**config.mk**
```make
export PLATFORM = ihp-sg13g2
export DESIGN_NAME = wallace_vec_scale
export DESIGN_NICKNAME = d
export VERILOG_FILES = /design/src/rtl/wallace_vec_scale.sv
export SDC_FILE = /design/constraint.sdc
export NUM_CORES = 1
export LEC_CHECK = 0
export BUFFER_PORTS_ARGS = -buffer_cell sg13g2_buf_2
export CAP_MARGIN = 20
export CORE_MARGIN = 20
export CORE_UTILIZATION = 35
export CTS_BUF_LIST = sg13g2_buf_16
export CTS_CLUSTER_DIAMETER = 100
export DETAILED_ROUTE_END_ITERATION = 10
export PLACE_DENSITY = 0.55
export SETUP_SLACK_MARGIN = 0.2
export SYNTH_ARGS = -nofsm -noshare
export SYNTH_HDL_FRONTEND = slang
export SYNTH_SLANG_ARGS = --single-unit
```
**constraint.sdc**
```tcl
create_clock -name clk -period 5 [get_ports clk]
set_input_delay 1 -clock clk [delete_from_list [all_inputs] [get_ports clk]]
set_output_delay 1 -clock clk [all_outputs]
set_load 0.005 [all_outputs]
```
**src/rtl/wallace_vec_scale.sv**
```systemverilog
// wallace_vec_scale: handshaked vector-by-scalar multiplier. A NUM_CH-element
// unsigned vector and one scalar are accepted together; LANES Wallace-tree
// multipliers are time-shared over BEATS = ceil(NUM_CH/LANES) cycles to form
// every element*scalar product, and the whole product vector is then offered
// on a valid/ready port.
//
// Ports:
//   clk, rst_n          single rising-edge clock, synchronous active-low reset
//   in_valid/in_ready   input handshake; in_ready is high only while idle
//   in_vec, scalar      element i at in_vec[i*DATA_W +: DATA_W]
//   out_valid/out_ready output handshake; result held until accepted
//   out_vec             product i at out_vec[i*2*DATA_W +: 2*DATA_W]
//   busy                high while computing or holding a result
//   out_sum             sum of all products, present only when the
//                       WVS_SUM_EN macro is defined
//
// Latency: accept at edge k gives out_valid after edge k+BEATS; accepts are
// spaced at least BEATS+2 cycles apart.

module wvs_wallace_mul #(
  parameter int W = 8
) (
  input  logic [W-1:0]   a,
  input  logic [W-1:0]   b,
  output logic [2*W-1:0] p
);
  localparam int PW = 2 * W;
  // Keep at least two rows so the final adder always has two operands.
  localparam int RW = (W < 2) ? 2 : W;

  // Row count left after s layers of 3:2 compression.
  function automatic int rows_after(input int s);
    int n;
    n = W;
    for (int i = 0; i < s; i++) begin
      if (n > 2) n = 2 * (n / 3) + n % 3;
    end
    return n;
  endfunction

  function automatic int stage_count();
    int n;
    int k;
    n = W;
    k = 0;
    while (n > 2) begin
      n = 2 * (n / 3) + n % 3;
      k++;
    end
    return k;
  endfunction

  localparam int NST = stage_count();

  logic [PW-1:0] rows [NST+1][RW];

  // Partial products, one shifted row per multiplier bit.
  for (genvar i = 0; i < RW; i++) begin : g_pp
    if (i < W) begin : g_row
      assign rows[0][i] = b[i] ? ({{W{1'b0}}, a} << i) : '0;
    end else begin : g_pad
      assign rows[0][i] = '0;
    end
  end

  // Each layer compresses every full group of three rows into a sum row and
  // a carry row; leftover rows pass straight through to the next layer.
  // Carries out of the top bit are dropped: the true product fits in PW bits,
  // so modular accumulation still gives the exact result.
  for (genvar s = 0; s < NST; s++) begin : g_stage
    localparam int N  = rows_after(s);
    localparam int NN = rows_after(s + 1);
    localparam int G  = N / 3;
    for (genvar g = 0; g < G; g++) begin : g_csa
      assign rows[s+1][2*g]   = rows[s][3*g] ^ rows[s][3*g+1] ^ rows[s][3*g+2];
      assign rows[s+1][2*g+1] = ((rows[s][3*g]   & rows[s][3*g+1]) |
                                 (rows[s][3*g]   & rows[s][3*g+2]) |
                                 (rows[s][3*g+1] & rows[s][3*g+2])) << 1;
    end
    for (genvar r = 0; r < N - 3 * G; r++) begin : g_pass
      assign rows[s+1][2*G+r] = rows[s][3*G+r];
    end
    for (genvar z = NN; z < RW; z++) begin : g_zero
      assign rows[s+1][z] = '0;
    end
  end

  assign p = rows[NST][0] + rows[NST][1];
endmodule

module wallace_vec_scale #(
  parameter int DATA_W = 8,
  parameter int NUM_CH = 9,
  parameter int LANES  = 3,
  localparam int SUM_W = (NUM_CH > 1) ? 2 * DATA_W + $clog2(NUM_CH) : 2 * DATA_W + 1
) (
  input  logic                       clk,
  input  logic                       rst_n,
  input  logic                       in_valid,
  output logic                       in_ready,
  input  logic [NUM_CH*DATA_W-1:0]   in_vec,
  input  logic [DATA_W-1:0]          scalar,
  output logic                       out_valid,
  input  logic                       out_ready,
  output logic [NUM_CH*2*DATA_W-1:0] out_vec,
  output logic                       busy
`ifdef WVS_SUM_EN
  ,
  output logic [SUM_W-1:0]           out_sum
`endif
);
  localparam int PW     = 2 * DATA_W;
  localparam int BEATS  = (NUM_CH + LANES - 1) / LANES;
  localparam int BEAT_W = (BEATS > 1) ? $clog2(BEATS) : 1;

  typedef enum logic [1:0] {IDLE, CALC, DONE} state_t;

  state_t                     state;
  logic [BEAT_W-1:0]          beat;
  logic [NUM_CH*DATA_W-1:0]   vec_q;
  logic [DATA_W-1:0]          scal_q;
  logic [PW-1:0]              lane_p [LANES];
`ifdef WVS_SUM_EN
  logic [LANES-1:0]           lane_act;
  logic [SUM_W-1:0]           beat_sum;
`endif

  assign in_ready = (state == IDLE);

  // Lane l handles channel beat*LANES+l. The operand is an AND-OR mux over
  // the beats in which that lane has a real channel; lanes past the last
  // channel in the final beat see zero and are marked inactive.
  for (genvar l = 0; l < LANES; l++) begin : g_lane
    logic [DATA_W-1:0] opnd [BEATS];
    logic [BEATS-1:0]  hit;
    logic [DATA_W-1:0] a_sel;

    for (genvar b = 0; b < BEATS; b++) begin : g_beat
      if (b * LANES + l < NUM_CH) begin : g_used
        assign hit[b]  = (beat == BEAT_W'(b));
        assign opnd[b] = hit[b] ? vec_q[(b*LANES+l)*DATA_W +: DATA_W] : '0;
      end else begin : g_idle
        assign hit[b]  = 1'b0;
        assign opnd[b] = '0;
      end
    end

    always_comb begin
      a_sel = '0;
      for (int b = 0; b < BEATS; b++) a_sel = a_sel | opnd[b];
    end

`ifdef WVS_SUM_EN
    assign lane_act[l] = |hit;
`endif

    wvs_wallace_mul #(.W(DATA_W)) u_mul (
      .a (a_sel),
      .b (scal_q),
      .p (lane_p[l])
    );
  end

  // Channel c is written only in beat c/LANES, by lane c%LANES, and is held
  // otherwise, so out_vec stays stable in DONE.
  for (genvar c = 0; c < NUM_CH; c++) begin : g_ch
    logic [PW-1:0] prod_r;
    always_ff @(posedge clk) begin
      if (!rst_n) begin
        prod_r <= '0;
      end else if (state == CALC && beat == BEAT_W'(c / LANES)) begin
        prod_r <= lane_p[c % LANES];
      end
    end
    assign out_vec[c*PW +: PW] = prod_r;
  end

`ifdef WVS_SUM_EN
  always_comb begin
    beat_sum = '0;
    for (int l = 0; l < LANES; l++) begin
      if (lane_act[l]) beat_sum = beat_sum + SUM_W'(lane_p[l]);
    end
  end
`endif

  always_ff @(posedge clk) begin
    if (!rst_n) begin
      state     <= IDLE;
      beat      <= '0;
      out_valid <= 1'b0;
      busy      <= 1'b0;
      vec_q     <= '0;
      scal_q    <= '0;
`ifdef WVS_SUM_EN
      out_sum   <= '0;
`endif
    end else begin
      case (state)
        IDLE: begin
          if (in_valid) begin
            vec_q   <= in_vec;
            scal_q  <= scalar;
            beat    <= '0;
            busy    <= 1'b1;
            state   <= CALC;
`ifdef WVS_SUM_EN
            out_sum <= '0;
`endif
          end
        end
        CALC: begin
`ifdef WVS_SUM_EN
          out_sum <= out_sum + beat_sum;
`endif
          if (beat == BEAT_W'(BEATS - 1)) begin
            state     <= DONE;
            out_valid <= 1'b1;
          end else begin
            beat <= beat + BEAT_W'(1);
          end
        end
        DONE: begin
          if (out_ready) begin
            out_valid <= 1'b0;
            busy      <= 1'b0;
            state     <= IDLE;
          end
        end
        default: state <= IDLE;
      endcase
    end
  end
endmodule

```
# Word level (Yosys, flattened, before mapping)
# Index checks and enable logic that the tools add are counted.
# Widths: inputs -> output; s select.
dict set report op_classes {
  addsub 4
  n_eq_ne 8
  mux 45
  bitwise 132
  reduce_logical 13
}
# operator count
set op_table {}
lappend op_table {{$and 15x15->15} 54}
lappend op_table {{$or 15x15->15} 36}
lappend op_table {{$xor 16x16->16} 24}
lappend op_table {{$mux 8} 12}
lappend op_table {{$add 16x16->16} 3}
lappend op_table {{$or 8x8->8} 6}
lappend op_table {{$xor 16x10->16} 3}
lappend op_table {{$xor 16x13->16} 3}
lappend op_table {{$xor 16x14->16} 3}
lappend op_table {{$xor 16x15->16} 3}
lappend op_table {{$mux 15} 3}
lappend op_table {{$mux 14} 3}
lappend op_table {{$mux 13} 3}
lappend op_table {{$mux 12} 3}
lappend op_table {{$mux 11} 3}
lappend op_table {{$mux 10} 3}
lappend op_table {{$mux 9} 3}
lappend op_table {{$reduce_and 3->1} 4}
lappend op_table {{$mux 2} 5}
lappend op_table {{$ne 2x2->1 const B} 4}
lappend op_table {{$pmux 2 s3} 1}
lappend op_table {{$reduce_bool 2->1} 3}
lappend op_table {{$eq 2x1->1 const B} 2}
lappend op_table {{$eq 2x2->1 const B} 2}
lappend op_table {{other kinds (7)} 13}
dict set report word_totals {
  ff_bits 230
  in_bits 84
  output_inout_bits 147
  word_cells 217
}

# Longest topological paths before layout
# Gate-level depths: netlist of run 1.
dict set report depth {
  depth_word 18
  mapped_depth 28
  ltp_nobuf 20
}

# Cells and area by module
# From an unflattened synthesis of run 1, not the netlist that was laid out.
dict set report hier_totals {
  cells_unflattened 2500
  area_unflattened_um2 34246.9
}
# mod n_inst cells_each area_each_um2 seq_area_each_um2
set modules_own_cells {}
lappend modules_own_cells {wallace_vec_scale 1 1172 20546.2 11267.4}
lappend modules_own_cells {{wvs_wallace_mul (g_lane[0].u_mul ...)} 2 439 4461.1 0.0}
lappend modules_own_cells {{wvs_wallace_mul (g_lane[2].u_mul)} 1 450 4778.6 0.0}

# Worst setup path before layout of run 1
# OpenSTA, ideal clock, no wires.
dict set report synth_timing {
  path_kind {reg-to-reg}
  startpoint {register beat[0]}
  endpoint {register g_ch[4].prod_r[15]}
  setup_time_ns 0.117
  t_arrival_ns 3.100
  t_required_ns 4.883
  setup_slack_ns 1.783
  stages_incl_launch_ff 28
  n_path_buf 7
  period_less_slack_ns 3.217
  cell_sequence {dfrbpq_1 > buf_16 > buf_16 > mux2_1 > mux2_1 > buf_2 > and2_1 > buf_1 > or3_1 > buf_1 > and3_2 > buf_2 > o21ai_1 > buf_4 > xnor2_1 > xnor2_1 > xnor2_1 > xor2_1 > a221oi_1 > or3_1 > o21ai_1 > nand2_2 > o21ai_1 > a21oi_2 > and2_1 > a21o_2 > o21ai_1 > and2_1}
}
dict set report synth_via {
  elab_chain_cells 18
  word_cells_on_any_way 60
  cone_classes {add/sub: 1; eq/ne: 2; mux: 11; bitwise: 44; reduce/logical: 2}
}
# element line
set synth_rtl {}
lappend synth_rtl {{start: declaration} 119} ;# logic [BEAT_W-1:0] beat;
lappend synth_rtl {{start signal: assignment} 220} ;# beat <= beat + BEAT_W'(1);
lappend synth_rtl {{$eq 2x1->1 or $logic_not 2->1 (tied branches)} {140, 171}}
lappend synth_rtl {{$mux 8} 141} ;# assign opnd[b] = hit[b] ? vec_q[(b*LANES+l)*DATA_W +: DATA_W] : '0;
lappend synth_rtl {{$or 8x8->8 (2 in series)} 150} ;# for (int b = 0; b < BEATS; b++) a_sel = a_sel | opnd[b];
lappend synth_rtl {{$mux 8 (tied with other cells)} 60} ;# assign rows[0][i] = b[i] ? ({{W{1'b0}}, a} << i) : '0;
lappend synth_rtl {{$and 15x15->15 (on tied branches)} {76, 77}}
lappend synth_rtl {{$or 15x15->15} 76} ;# assign rows[s+1][2*g+1] = ((rows[s][3*g] & rows[s][3*g+1]) |
lappend synth_rtl {{$or 15x15->15} 77} ;# (rows[s][3*g] & rows[s][3*g+2]) |
lappend synth_rtl {{$and 15x15->15} 76}
lappend synth_rtl {{$or 15x15->15} 76}
lappend synth_rtl {{$or 15x15->15} 77}
lappend synth_rtl {{$and 15x15->15} 76}
lappend synth_rtl {{$or 15x15->15} 76}
lappend synth_rtl {{$or 15x15->15} 77}
lappend synth_rtl {{$and 15x15->15} 76}
lappend synth_rtl {{$or 15x15->15} 76}
lappend synth_rtl {{$or 15x15->15} 77}
lappend synth_rtl {{$add 16x16->16} 88} ;# assign p = rows[NST][0] + rows[NST][1];
lappend synth_rtl {{end signal: assignment} 172} ;# prod_r <= lane_p[c % LANES];
lappend synth_rtl {{end: declaration} 167} ;# logic [PW-1:0] prod_r;
# Parallel ways exist; a longest one is shown, timed or not.
# A chain may end at the register's enable or synchronous reset.

# Worst setup path in the final report of run 1
dict set report layout_timing {
  startpoint {register beat[1]}
  endpoint {register g_ch[4].prod_r[15]}
}
# Same word-level chain as after synthesis.

==> impl_metrics.csv, run 1 <==
group,metric,value,unit
placement,dp_slack,672,ps
die,num_rows,83,
placement,io_buffers,230,
worst_setup_path,end_kind,"flop",
worst_setup_path,crit_required,5160,ps
die,die_x,358,um
timing,period_needed,4350,ps
yosys,synth_cell_types,39,
timing,finClkSkew,6.20,ps
yosys,yosysWarnings,1,
worst_setup_path,criticalPathCategory,"flop to flop",
clocking,cts-buffers-inserted,40,
placement,dp_hpwl,74.2,mm
power_and_ir_drop,ir_drop,3.11,mV
worst_setup_path,crit_buf_inv,3,
clocking,cts_tree,"built",
yosys,synth-seq-cells,230,
layout,fin_area,0.0400,sq mm
yosys,post-synth-top-count-cell,"nand2_1",
drt,drc,0,
clocking,post_cts_resized,0,
flow_run,cap_violations,0,
placement,routabilityCongestion,0.523,
drt,avgRoutedWirePerCell,28.0,um
drt,drtIter0Drc,1006,
worst_setup_path,max_stage_delay,340,ps
worst_setup_path,worstSetupStartpointType,"flop",
worst_setup_path,crit_family,"compound AO/OA/AOI/OAI gates",
die,fp.dieH,358,um
yosys,synthTopCellsByCount,"410 x nand2_1, 318 x nor2_1, 297 x a21oi_1",
timing,drv_fanout,0,
worst_setup_path,crit_top_cell,"o21ai_1",
min_path,holdCritPathClass,"flop to flop",
timing,setup_ws,650,ps
die,die_area,0.128,sq mm
clocking,clk_pin_slew_worst_paths,20,ps
die,start_util,0.355,
worst_setup_path,path_cells,"buf_2 > buf_1 > buf_1 > mux2_1 > a22oi_1 > nor2_1 > or3_1 > nand4_1 > a221oi_1 > and4_1 > a221oi_1 > xnor2_1 > o21ai_1 > o21ai_1 > a21oi_1 > o21ai_1 > nand2_2 > o21ai_1 > a21oi_2 > and2_1 > a21o_2 > o21ai_1 > and2_1",
worst_setup_path,worstPathArrival,4510,ps
layout,stdcell_count,3192,
layout,syn2layout_area_growth,13.2,%
die,nWellTaps,0,
power_and_ir_drop,powerDensity,125,mW/mm^2
placement,dpl_cell_area,0.0380,sq mm
placement,dp.cells,3146,
clocking,postCtsSetupBuffers,0,
layout,n_fill_cell,6515,
timing,fin_setup_tns,0,ps
clocking,clk_latency,270,ps
global_route,globalRouteOverflowTotal,0,
die,ios,231,
yosys,syn_inst,2760,
yosys,synth_area_leaders,"dfrbpq_1 32%, nand2_1 8.4%, a21oi_1 7.6%, nor2_1 6.5%, xnor2_1 6.3%",
run_status,outcome,"finished clean",
die,core,0.0995,sq mm
drt,drtPass1Iterations,5,
drt,wirelength,89.5,mm
global_route,grt_pass1_wl,134,mm
clocking,cts-hold-fix-buffers,0,
drt,ant_nets,0,
timing,setup_viol,0,
global_route,antenna_found_initial,0,
layout,seqCellArea,0.0113,sq mm
timing,drv_slew,0,
yosys,yosysTopAreaCell,"dfrbpq_1",
timing,fin_crit_sh,0.870,
layout,multi_input_area,0.0210,sq mm
timing,rsz0062_at_grt,"false",
worst_setup_path,slowest_stage,"nor2_1",
drt,route.vias.total,19372,
clocking,htreeDepth,3,
timing,worst_pin_slew,564,ps
yosys,ys_seq_area_frac,0.319,
global_route,grt_usage,0.0892,
layout,drive_above_1_share,0.0930,
layout,finish.utilization,0.402,
global_route,grt_max_degree,9,
global_route,grt_pass1_vias,19431,
clocking,clockBufferDepth,3,
layout,fin_nets,3272,
worst_setup_path,critPathMaxFanout,8,
timing,hold_viol_final,0,
yosys,syn_area,0.0354,sq mm
timing,fmax,230,MHz
layout,insertedDiodeCount,0,
yosys,synthFlopType,"dfrbpq_1",
clocking,clock_sinks,230,
drt,viasPerCell,6.07,
yosys,avgSynthCellArea,12.8,sq um
yosys,synth_top_area_share,0.319,
power_and_ir_drop,p_leak,3850,nW
timing,slew_headroom,0.775,
clocking,cts_root_buffer,"buf_16",
[cells by family (layout without fill, tap and decap cells)]
group,Yosys count,in the layout,synth area share
AND/OR/NAND/NOR,1213,1213,0.285
AO/OA/AOI/OAI,690,690,0.195
XOR/XNOR,207,207,0.0850
flip-flops,230,230,0.319
buffers and inverters,362,565,0.0869
other,1,230,0.000205
multiplexers,57,57,0.0293
[stage by stage]
stage | hold slack, ps | total power, mW
2_1_floorplan | 274 | 2.99
3_3_place_gp | 287 | 3.14
3_5_place_dp | 283 | 3.15
4_1_cts | 291 | 5.01
5_1_grt | 305 | 5.15
6_report | 294 | 4.99
[cell type report]
cell class | count | area share
Clock buffer | 43 | 0.0487
Sequential cell | 230 | 0.282
Tie cell | 230 | 0.0417
Clock inverter | 3 | 0.000589
Timing Repair Buffer | 461 | 0.0943
Inverter | 58 | 0.00807
Multi-Input combinational cell | 2167 | 0.525
[tightest hold or removal path, stage by stage, from the launching register on]
cell      delay, ps
dfrbpq_1        170
nand2_1          30
a21oi_1          50
[cell usage in the layout, fill, tap and decap left out, drive strengths merged]
cell type / n
a21o: 54
a21oi: 301
a221oi: 57
a22oi: 69
and2: 81
and3: 12
and4: 10
buf: 504
dfrbpq: 230
inv: 61
mux2: 57
nand2: 412
nand2b: 119
nand3: 61
nand3b: 11
nand4: 35
nor2: 318
nor2b: 45
nor3: 37
nor4: 14
o21ai: 209
or2: 29
or3: 25
or4: 4
tiehi: 230
xnor2: 154
xor2: 53
[power breakdown]
group | switching [mW] | total, mW | internal, mW
Combinational | 0.354 | 0.542 | 0.188
Sequential | 0.0262 | 2.59 | 2.56
Clock | 0.605 | 1.86 | 1.25
[registers in the layout (all words and copies together), names as in the netlist]
register and flops:
beat 2, out_valid 1, scal_q 8, g_ch.prod_r 144, vec_q 72, state 2, busy 1
[metal layers]
layer,global-route usage,wire length (um),part of all wire
Metal5,0.00123,444,0.0050
Metal4,0.00484,3630,0.041
Metal3,0.155,42700,0.48
Metal2,0.199,42700,0.48
[final timing paths]
path / startpoint / slack (ps) / cells after the start / to
hold reg to reg: g_ch[6].prod_r[12] / 290 / 2 / g_ch[6].prod_r[12]
setup / recovery: beat[1] / 650 / 23 / g_ch[4].prod_r[15]
setup reg to reg: beat[1] / 650 / 23 / g_ch[4].prod_r[15]
hold / removal: g_ch[6].prod_r[12] / 290 / 2 / g_ch[6].prod_r[12]
Power figures use the tool's default switching activity.
==> inputs of run 2 (changes only) <==
--- a/config.mk
+++ b/config.mk
@@ -5,14 +5,15 @@
 export SDC_FILE = /design/constraint.sdc
 export NUM_CORES = 1
 export LEC_CHECK = 0
-export BUFFER_PORTS_ARGS = -buffer_cell sg13g2_buf_2
+export ABC_AREA = 1
 export CAP_MARGIN = 20
 export CORE_MARGIN = 20
 export CORE_UTILIZATION = 35
-export CTS_BUF_LIST = sg13g2_buf_16
+export CTS_BUF_LIST = sg13g2_buf_4
 export CTS_CLUSTER_DIAMETER = 100
 export DETAILED_ROUTE_END_ITERATION = 10
-export PLACE_DENSITY = 0.55
+export DONT_BUFFER_PORTS = 1
+export PLACE_DENSITY = 0.53
 export SETUP_SLACK_MARGIN = 0.2
 export SYNTH_ARGS = -nofsm -noshare
 export SYNTH_HDL_FRONTEND = slang
==> run 2 against run 1 <==
Fmax rose by 23%. Synthesized cell count fell by 19%. Sequential power rose by 3%. Die area fell by 16%. Combinational power rose by 20%. First-iteration DRC count fell by 51%. Critical path depth rose by 8. Sequential share of layout area rose by 8.4 points. Core utilization fell by 2.5 points. Clock-buffer cell count fell by 2. Global-route usage fell by 1.2 points. Largest cell class unchanged. Largest power group unchanged.
==> impl_metrics.csv, run 2 <==
group,metric,value,unit
drt,ant_nets,0,
yosys,synth_area_leaders,"dfrbpq_1 39%, nand2_1 9.2%, a21oi_1 8.7%, o21ai_1 8.7%, xnor2_1 6.2%",
layout,finish.utilization,0.377,
worst_setup_path,critPathLaunch,"beat[0]",
die,die_area,0.108,sq mm
drt,wirelength,64.6,mm
global_route,antenna_found_initial,0,
run_status,outcome,"finished clean",
global_route,grt_pass1_vias,14540,
flow_run,cap_violations,0,
layout,layout.cells.most_common,"nand2_1",
yosys,synth-seq-cells,230,
die,die_x,329,um
clocking,clock_sinks,230,
worst_setup_path,r2r_end,"g_ch[8].prod_r[14]",
timing,finClkSkew,48.5,ps
die,fp.dieH,329,um
layout,final_cell_mix,"371 x nand2_1, 281 x a21oi_1, 280 x o21ai_1",
layout,n_fill_cell,5402,
yosys,synth-compound-area-share,0.184,
yosys,ys_seq_area_frac,0.387,
timing,fin_crit_sh,0.707,
worst_setup_path,endpoint,"g_ch[8].prod_r[14]",
power_and_ir_drop,power,4.10,mW
worst_setup_path,crit_required,5270,ps
yosys,avgSynthCellArea,13.1,sq um
drt,drtPass1Iterations,4,
timing,hold_slack,298,ps
drt,route.vias.total,13891,
yosys,synthFlopType,"dfrbpq_1",
worst_setup_path,critPathMaxFanout,8,
layout,insertedDiodeCount,0,
power_and_ir_drop,powerDensity,133,mW/mm^2
worst_setup_path,worstSetupStartpointType,"flop",
timing,slew_headroom,0.733,
clocking,clk_pin_slew_worst_paths,60,ps
yosys,synth_cell_types,33,
yosys,synth_xor_xnor_area_share,0.0897,
timing,drv_slew,0,
clocking,clk_latency,440,ps
timing,fin_setup_tns,0,ps
placement,dp_hpwl,53.0,mm
layout,drive_above_1_share,0.0697,
clocking,cts_tree,"built",
timing,period_needed,3540,ps
placement,io_buffers,0,
power_and_ir_drop,ir_drop,1.62,mV
placement,routabilityCongestion,0.539,
timing,rsz0062_at_grt,"false",
yosys,synth_comb_area_leader,"simple AND/OR/NAND/NOR gates",
yosys,synth_top_area_share,0.387,
timing,setup_viol,0,
power_and_ir_drop,p_leak,3250,nW
worst_setup_path,slowest_stage,"dfrbpq_1",
yosys,yosysWarnings,1,
layout,reg_top3,"g_ch.prod_r x144, vec_q x72, scal_q x8",
layout,regMostFlops,"g_ch.prod_r",
drt,avgRoutedWirePerCell,26.2,um
die,ios,231,
worst_setup_path,ff2ff_path_depth,31,
layout,syn2layout_area_growth,5.69,%
layout,largest_reg_flops,144,
clocking,htreeDepth,3,
clocking,cts_root_buffer,"buf_4",
global_route,grt_max_degree,226,
placement,dpl_cell_area,0.0301,sq mm
clocking,cts-buffers-inserted,40,
die,start_util,0.357,
global_route,grt_pass1_wl,96.9,mm
clocking,cts-hold-fix-buffers,0,
worst_setup_path,rrSetupSlack,1460,ps
drt,drc,0,
layout,fin_nets,2546,
die,core,0.0816,sq mm
yosys,post-synth-top-count-cell,"nand2_1",
yosys,yosysTopAreaCell,"dfrbpq_1",
yosys,synthTopCellsByCount,"371 x nand2_1, 281 x a21oi_1, 280 x o21ai_1",
worst_setup_path,end_kind,"flop",
worst_setup_path,criticalPathCategory,"flop to flop",
min_path,holdCritPathClass,"flop to flop",
global_route,grt_usage,0.0774,
yosys,synth.mux.area_fraction,0,
die,num_rows,75,
worst_setup_path,crit_top_cell,"nand2_2",
timing,worst_pin_slew,670,ps
yosys,syn_inst,2229,
drt,viasPerCell,5.63,
worst_setup_path,worstPathArrival,3800,ps
drt,drtIter0Drc,490,
timing,fmax,283,MHz
timing,drv_fanout,0,
clocking,clockBufferDepth,3,
timing,hold_viol_final,0,
clocking,postCtsSetupBuffers,0,
die,nWellTaps,0,
worst_setup_path,worstReg2RegStart,"beat[0]",
worst_setup_path,max_stage_delay,210,ps
layout,fin_area,0.0308,sq mm
clocking,post_cts_resized,0,
yosys,syn_area,0.0291,sq mm
yosys,synthSimpleGateAreaFrac,0.247,
global_route,globalRouteOverflowTotal,0,
==> run 2: cell types whose count changed after synthesis, sizes merged, moves of 51 or more <==
| cell | delta |
|---|---|
| buf | -168 |
| inv | +166 |
| nor2 | -108 |
| and2 | -79 |
| o21ai | +71 |
| a22oi | -58 |
| mux2 | -57 |
| a21o | -54 |
| a221oi | -51 |
==> run 2: worst min-delay path by stage <==
stage,startpoint,endpoint,slack [ps],depth (start not counted)
after floorplan,vec_q[51],vec_q[51],270,2
after global placement,vec_q[6],vec_q[6],280,2
after detailed placement,vec_q[21],vec_q[21],280,2
after CTS,vec_q[21],vec_q[21],300,2
after global routing,vec_q[33],vec_q[33],320,2
final,vec_q[21],vec_q[21],300,2
==> run 2: through the flow <==
step,std cells,setup slack (ps)
after floorplan,2458,2390
after global placement,2420,1590
after detailed placement,2420,1470
after CTS,2466,1470
after global routing,2466,1010
final,2466,1460
==> run 2: layout make-up <==
| class | count | area, sq um | share of cell area |
|---|---|---|---|
| Timing Repair Buffer | 98 | 713 | 0.0232 |
| Inverter | 224 | 1320 | 0.0427 |
| Tie cell | 230 | 1670 | 0.0542 |
| Sequential cell | 230 | 11300 | 0.366 |
| Multi-Input combinational cell | 1638 | 15200 | 0.493 |
| Clock buffer | 41 | 595 | 0.0193 |
| Clock inverter | 5 | 58.1 | 0.00189 |
==> run 2: metal layers <==
layer | share of wire | routed length, um | global-route usage
Metal2 | 0.44 | 28400 | 0.150
Metal3 | 0.55 | 35600 | 0.158
Metal4 | 0.0092 | 593 | 0
Metal5 | 0 | 0 | 0
==> run 2: kinds of logic after synthesis <==
kind of cell | count (synthesis)
and+or+nand+nor | 875
AOI/OAI and AO/OA | 583
buffers and inverters | 360
DFF | 230
xor gates and xnor gates | 180
other | 1
==> run 2: critical path, delay by kind of cell, from the launching register on <==
kind            cells  cell delay, ps
xor+xnor            2             330
simple gates       22            1860
buf+inv             3             530
compound gates      4             500
flops               1             210
==> run 2: power by group <==
part / switching, mW / internal, mW
registers: 0.0564 / 2.61
clock network: 0.458 / 0.314
logic: 0.437 / 0.214
==> inputs of run 3 (changes only) <==
--- a/config.mk
+++ b/config.mk
@@ -5,7 +5,7 @@
 export SDC_FILE = /design/constraint.sdc
 export NUM_CORES = 1
 export LEC_CHECK = 0
-export ABC_AREA = 1
+export ABC_AREA = 0
 export CAP_MARGIN = 20
 export CORE_MARGIN = 20
 export CORE_UTILIZATION = 35
@@ -13,7 +13,7 @@
 export CTS_CLUSTER_DIAMETER = 100
 export DETAILED_ROUTE_END_ITERATION = 10
 export DONT_BUFFER_PORTS = 1
-export PLACE_DENSITY = 0.53
+export PLACE_DENSITY = 0.52
 export SETUP_SLACK_MARGIN = 0.2
 export SYNTH_ARGS = -nofsm -noshare
 export SYNTH_HDL_FRONTEND = slang
==> constraint.sdc (replaced) <==
create_clock -name clk -period 3.7 [get_ports clk]
set_input_delay 0.74 -clock clk [delete_from_list [all_inputs] [get_ports clk]]
set_output_delay 0.74 -clock clk [all_outputs]
set_load 0.005 [all_outputs]
==> run 3 against run 2 <==
Sequential power grew 30%. Clock skew shrank 22 ps. Sequential share of layout area shrank 8.8 points. Setup slack lost 1500 ps. Sequential cell count is the same. Final area grew 32%. Register-to-register slack lost 1500 ps. Wire length grew 45%. Combinational power grew 25%. Clock power grew 30%. First-iteration DRC count grew 140%. Cell count grew 37%. Largest cell class unchanged.
==> impl_metrics.csv, run 3 (synthesized netlist as in run 1, its figures left out) <==
group,metric,value,unit
worst_setup_path,critPathMaxFanout,8,
timing,rsz0062_at_grt,"true",
power_and_ir_drop,p_int,4.16,mW
placement,io_buffers,0,
layout,largest_reg_flops,144,
power_and_ir_drop,switching_share,0.213,
worst_setup_path,worstPathArrival,4000,ps
worst_setup_path,worstSetupStartpointType,"flop",
power_and_ir_drop,ir_drop,2.32,mV
flow_run,cap_violations,0,
die,die_area,0.128,sq mm
placement,dp.cells,3176,
layout,n_fill_cell,6489,
die,ios,231,
power_and_ir_drop,netSwitchingPower,1.13,mW
drt,wirelength,93.8,mm
min_path,holdCritPathClass,"flop to flop",
global_route,globalRouteOverflowTotal,0,
drt,route.vias.total,20191,
timing,setup_viol,0,
worst_setup_path,crit_top_cell,"buf_1",
placement,dp_hpwl,76.0,mm
layout,multi_input_area,0.0213,sq mm
power_and_ir_drop,p_leak,3800,nW
die,die_x,358,um
clocking,cts_tree,"built",
worst_setup_path,slowest_stage,"dfrbpq_2",
layout,syn2layout_area_growth,14.7,%
power_and_ir_drop,powerDensity,130,mW/mm^2
die,core,0.0995,sq mm
timing,hold_viol_final,0,
worst_setup_path,criticalPathCategory,"flop to flop",
drt,wl_metal3,43.0,mm
global_route,antenna_found_initial,1,
timing,fin_setup_tns,0,ps
worst_setup_path,max_stage_delay,200,ps
worst_setup_path,rrSetupSlack,3,ps
timing,setup_ws,2.97,ps
clocking,clock_sinks,230,
drt,drtPass1Iterations,4,
timing,drv_fanout,0,
drt,dr_wl_metal4,4.29,mm
clocking,htreeDepth,3,
drt,viasPerCell,5.99,
placement,routabilityCongestion,0.531,
layout,fin_nets,3449,
layout,layout.cells.most_common,"buf_1",
drt,avgRoutedWirePerCell,27.9,um
clocking,cts-buffers-inserted,39,
worst_setup_path,endpoint,"g_ch[0].prod_r[9]",
die,fp.dieH,358,um
timing,fin_crit_sh,0.999,
drt,drc,0,
global_route,grt_pass1_wl,138,mm
run_status,outcome,"finished clean",
timing,fmax,270,MHz
clocking,clockBufferDepth,3,
worst_setup_path,crit_buf_inv,18,
timing,period_needed,3700,ps
layout,reg_top3,"g_ch.prod_r x144, vec_q x72, scal_q x8",
layout,stdcell_count,3368,
timing,finClkSkew,26.8,ps
global_route,grt_pass1_vias,19713,
clocking,cts_root_buffer,"buf_4",
layout,insertedDiodeCount,0,
worst_setup_path,crit_family,"buffers and inverters",
clocking,clk_latency,440,ps
worst_setup_path,end_kind,"flop",
timing,worst_pin_slew,638,ps
clocking,clk_pin_slew_worst_paths,50,ps
power_and_ir_drop,comb_power_share,0.154,
die,num_rows,83,
die,nWellTaps,0,
layout,drive_above_1_share,0.0760,
global_route,grt_usage,0.0924,
placement,dp_slack,-143,ps
worst_setup_path,critPathLaunch,"beat[0]",
worst_setup_path,ff2ff_path_depth,33,
power_and_ir_drop,p_clk_frac,0.191,
worst_setup_path,worstReg2RegStart,"beat[0]",
layout,seqCellArea,0.0113,sq mm
drt,wl_metal2,46.1,mm
layout,regMostFlops,"g_ch.prod_r",
power_and_ir_drop,power.share.sequential,0.656,
worst_setup_path,cp_num_cells,33,
timing,drv_slew,0,
timing,slew_headroom,0.746,
die,start_util,0.355,
worst_setup_path,r2r_end,"g_ch[0].prod_r[9]",
drt,drtIter0Drc,1182,
layout,final_cell_mix,"514 x buf_1, 402 x nand2_1, 307 x nor2_1",
global_route,grt_max_degree,36,
drt,ant_nets,0,
worst_setup_path,crit_required,4000,ps
==> run 3: layout make-up <==
cell class	count	share of cell area
inverters	58	0.00796
clock buffers	41	0.0147
multi-input cells	2167	0.526
tie cells	230	0.0412
clock inverters	3	0.000850
repair buffers	639	0.132
flip-flops and latches	230	0.278
==> run 3: power by group through the flow <==
stage | clock network [mW] | logic [mW] | registers, mW
finish | 1.01 | 0.814 | 3.47
floorplan | 0 | 0.537 | 3.50
detailed placement | 0 | 0.742 | 3.52
global route | 1.13 | 0.898 | 3.47
global placement | 0 | 0.730 | 3.52
CTS | 1.04 | 0.777 | 3.47
==> run 3: worst min path at each step <==
| stage | start | cells after the start | slack (ps) | end |
|---|---|---|---|---|
| 3_5_place_dp | vec_q[42] | 2 | 300 | vec_q[42] |
| 2_1_floorplan | g_ch[8].prod_r[15] | 2 | 270 | g_ch[8].prod_r[15] |
| 3_3_place_gp | vec_q[28] | 2 | 290 | vec_q[28] |
| 4_1_cts | vec_q[42] | 2 | 310 | vec_q[42] |
| 6_report | vec_q[42] | 2 | 310 | vec_q[42] |
| 5_1_grt | in_vec[65] | 2 | 310 | vec_q[65] |
==> run 3: timing repair <==
item	4_1_cts	5_1_grt
endpoints found under the hold margin	0	0
pin swaps	89	118
setup buffers	100	48
endpoints found under the setup margin	39	51
hold buffers	0	0
resized for setup	55	88
==> run 3: worst min-delay path, stage by stage, from the launching register on <==
cell,delay [ps]
dfrbpq_1,180
nand2b_1,40
a21oi_1,50
==> run 3: per-stage QoR <==
stage / total power, mW / hold WS, ps / cell area (sq um) / utilization
finish: 5.29 / 309 / 40600 / 0.408
global route: 5.50 / 305 / 40600 / 0.408
CTS: 5.29 / 311 / 39800 / 0.400
detailed placement: 4.27 / 295 / 38100 / 0.383
global placement: 4.25 / 295 / 38100 / 0.383
floorplan: 4.04 / 274 / 37000 / -
==> run 3: metal layers <==
| metal | global-route usage | share of wire |
|---|---|---|
| Metal2 | 0.214 | 0.49 |
| Metal3 | 0.154 | 0.46 |
| Metal4 | 0.00544 | 0.046 |
| Metal5 | 0.00128 | 0.0045 |
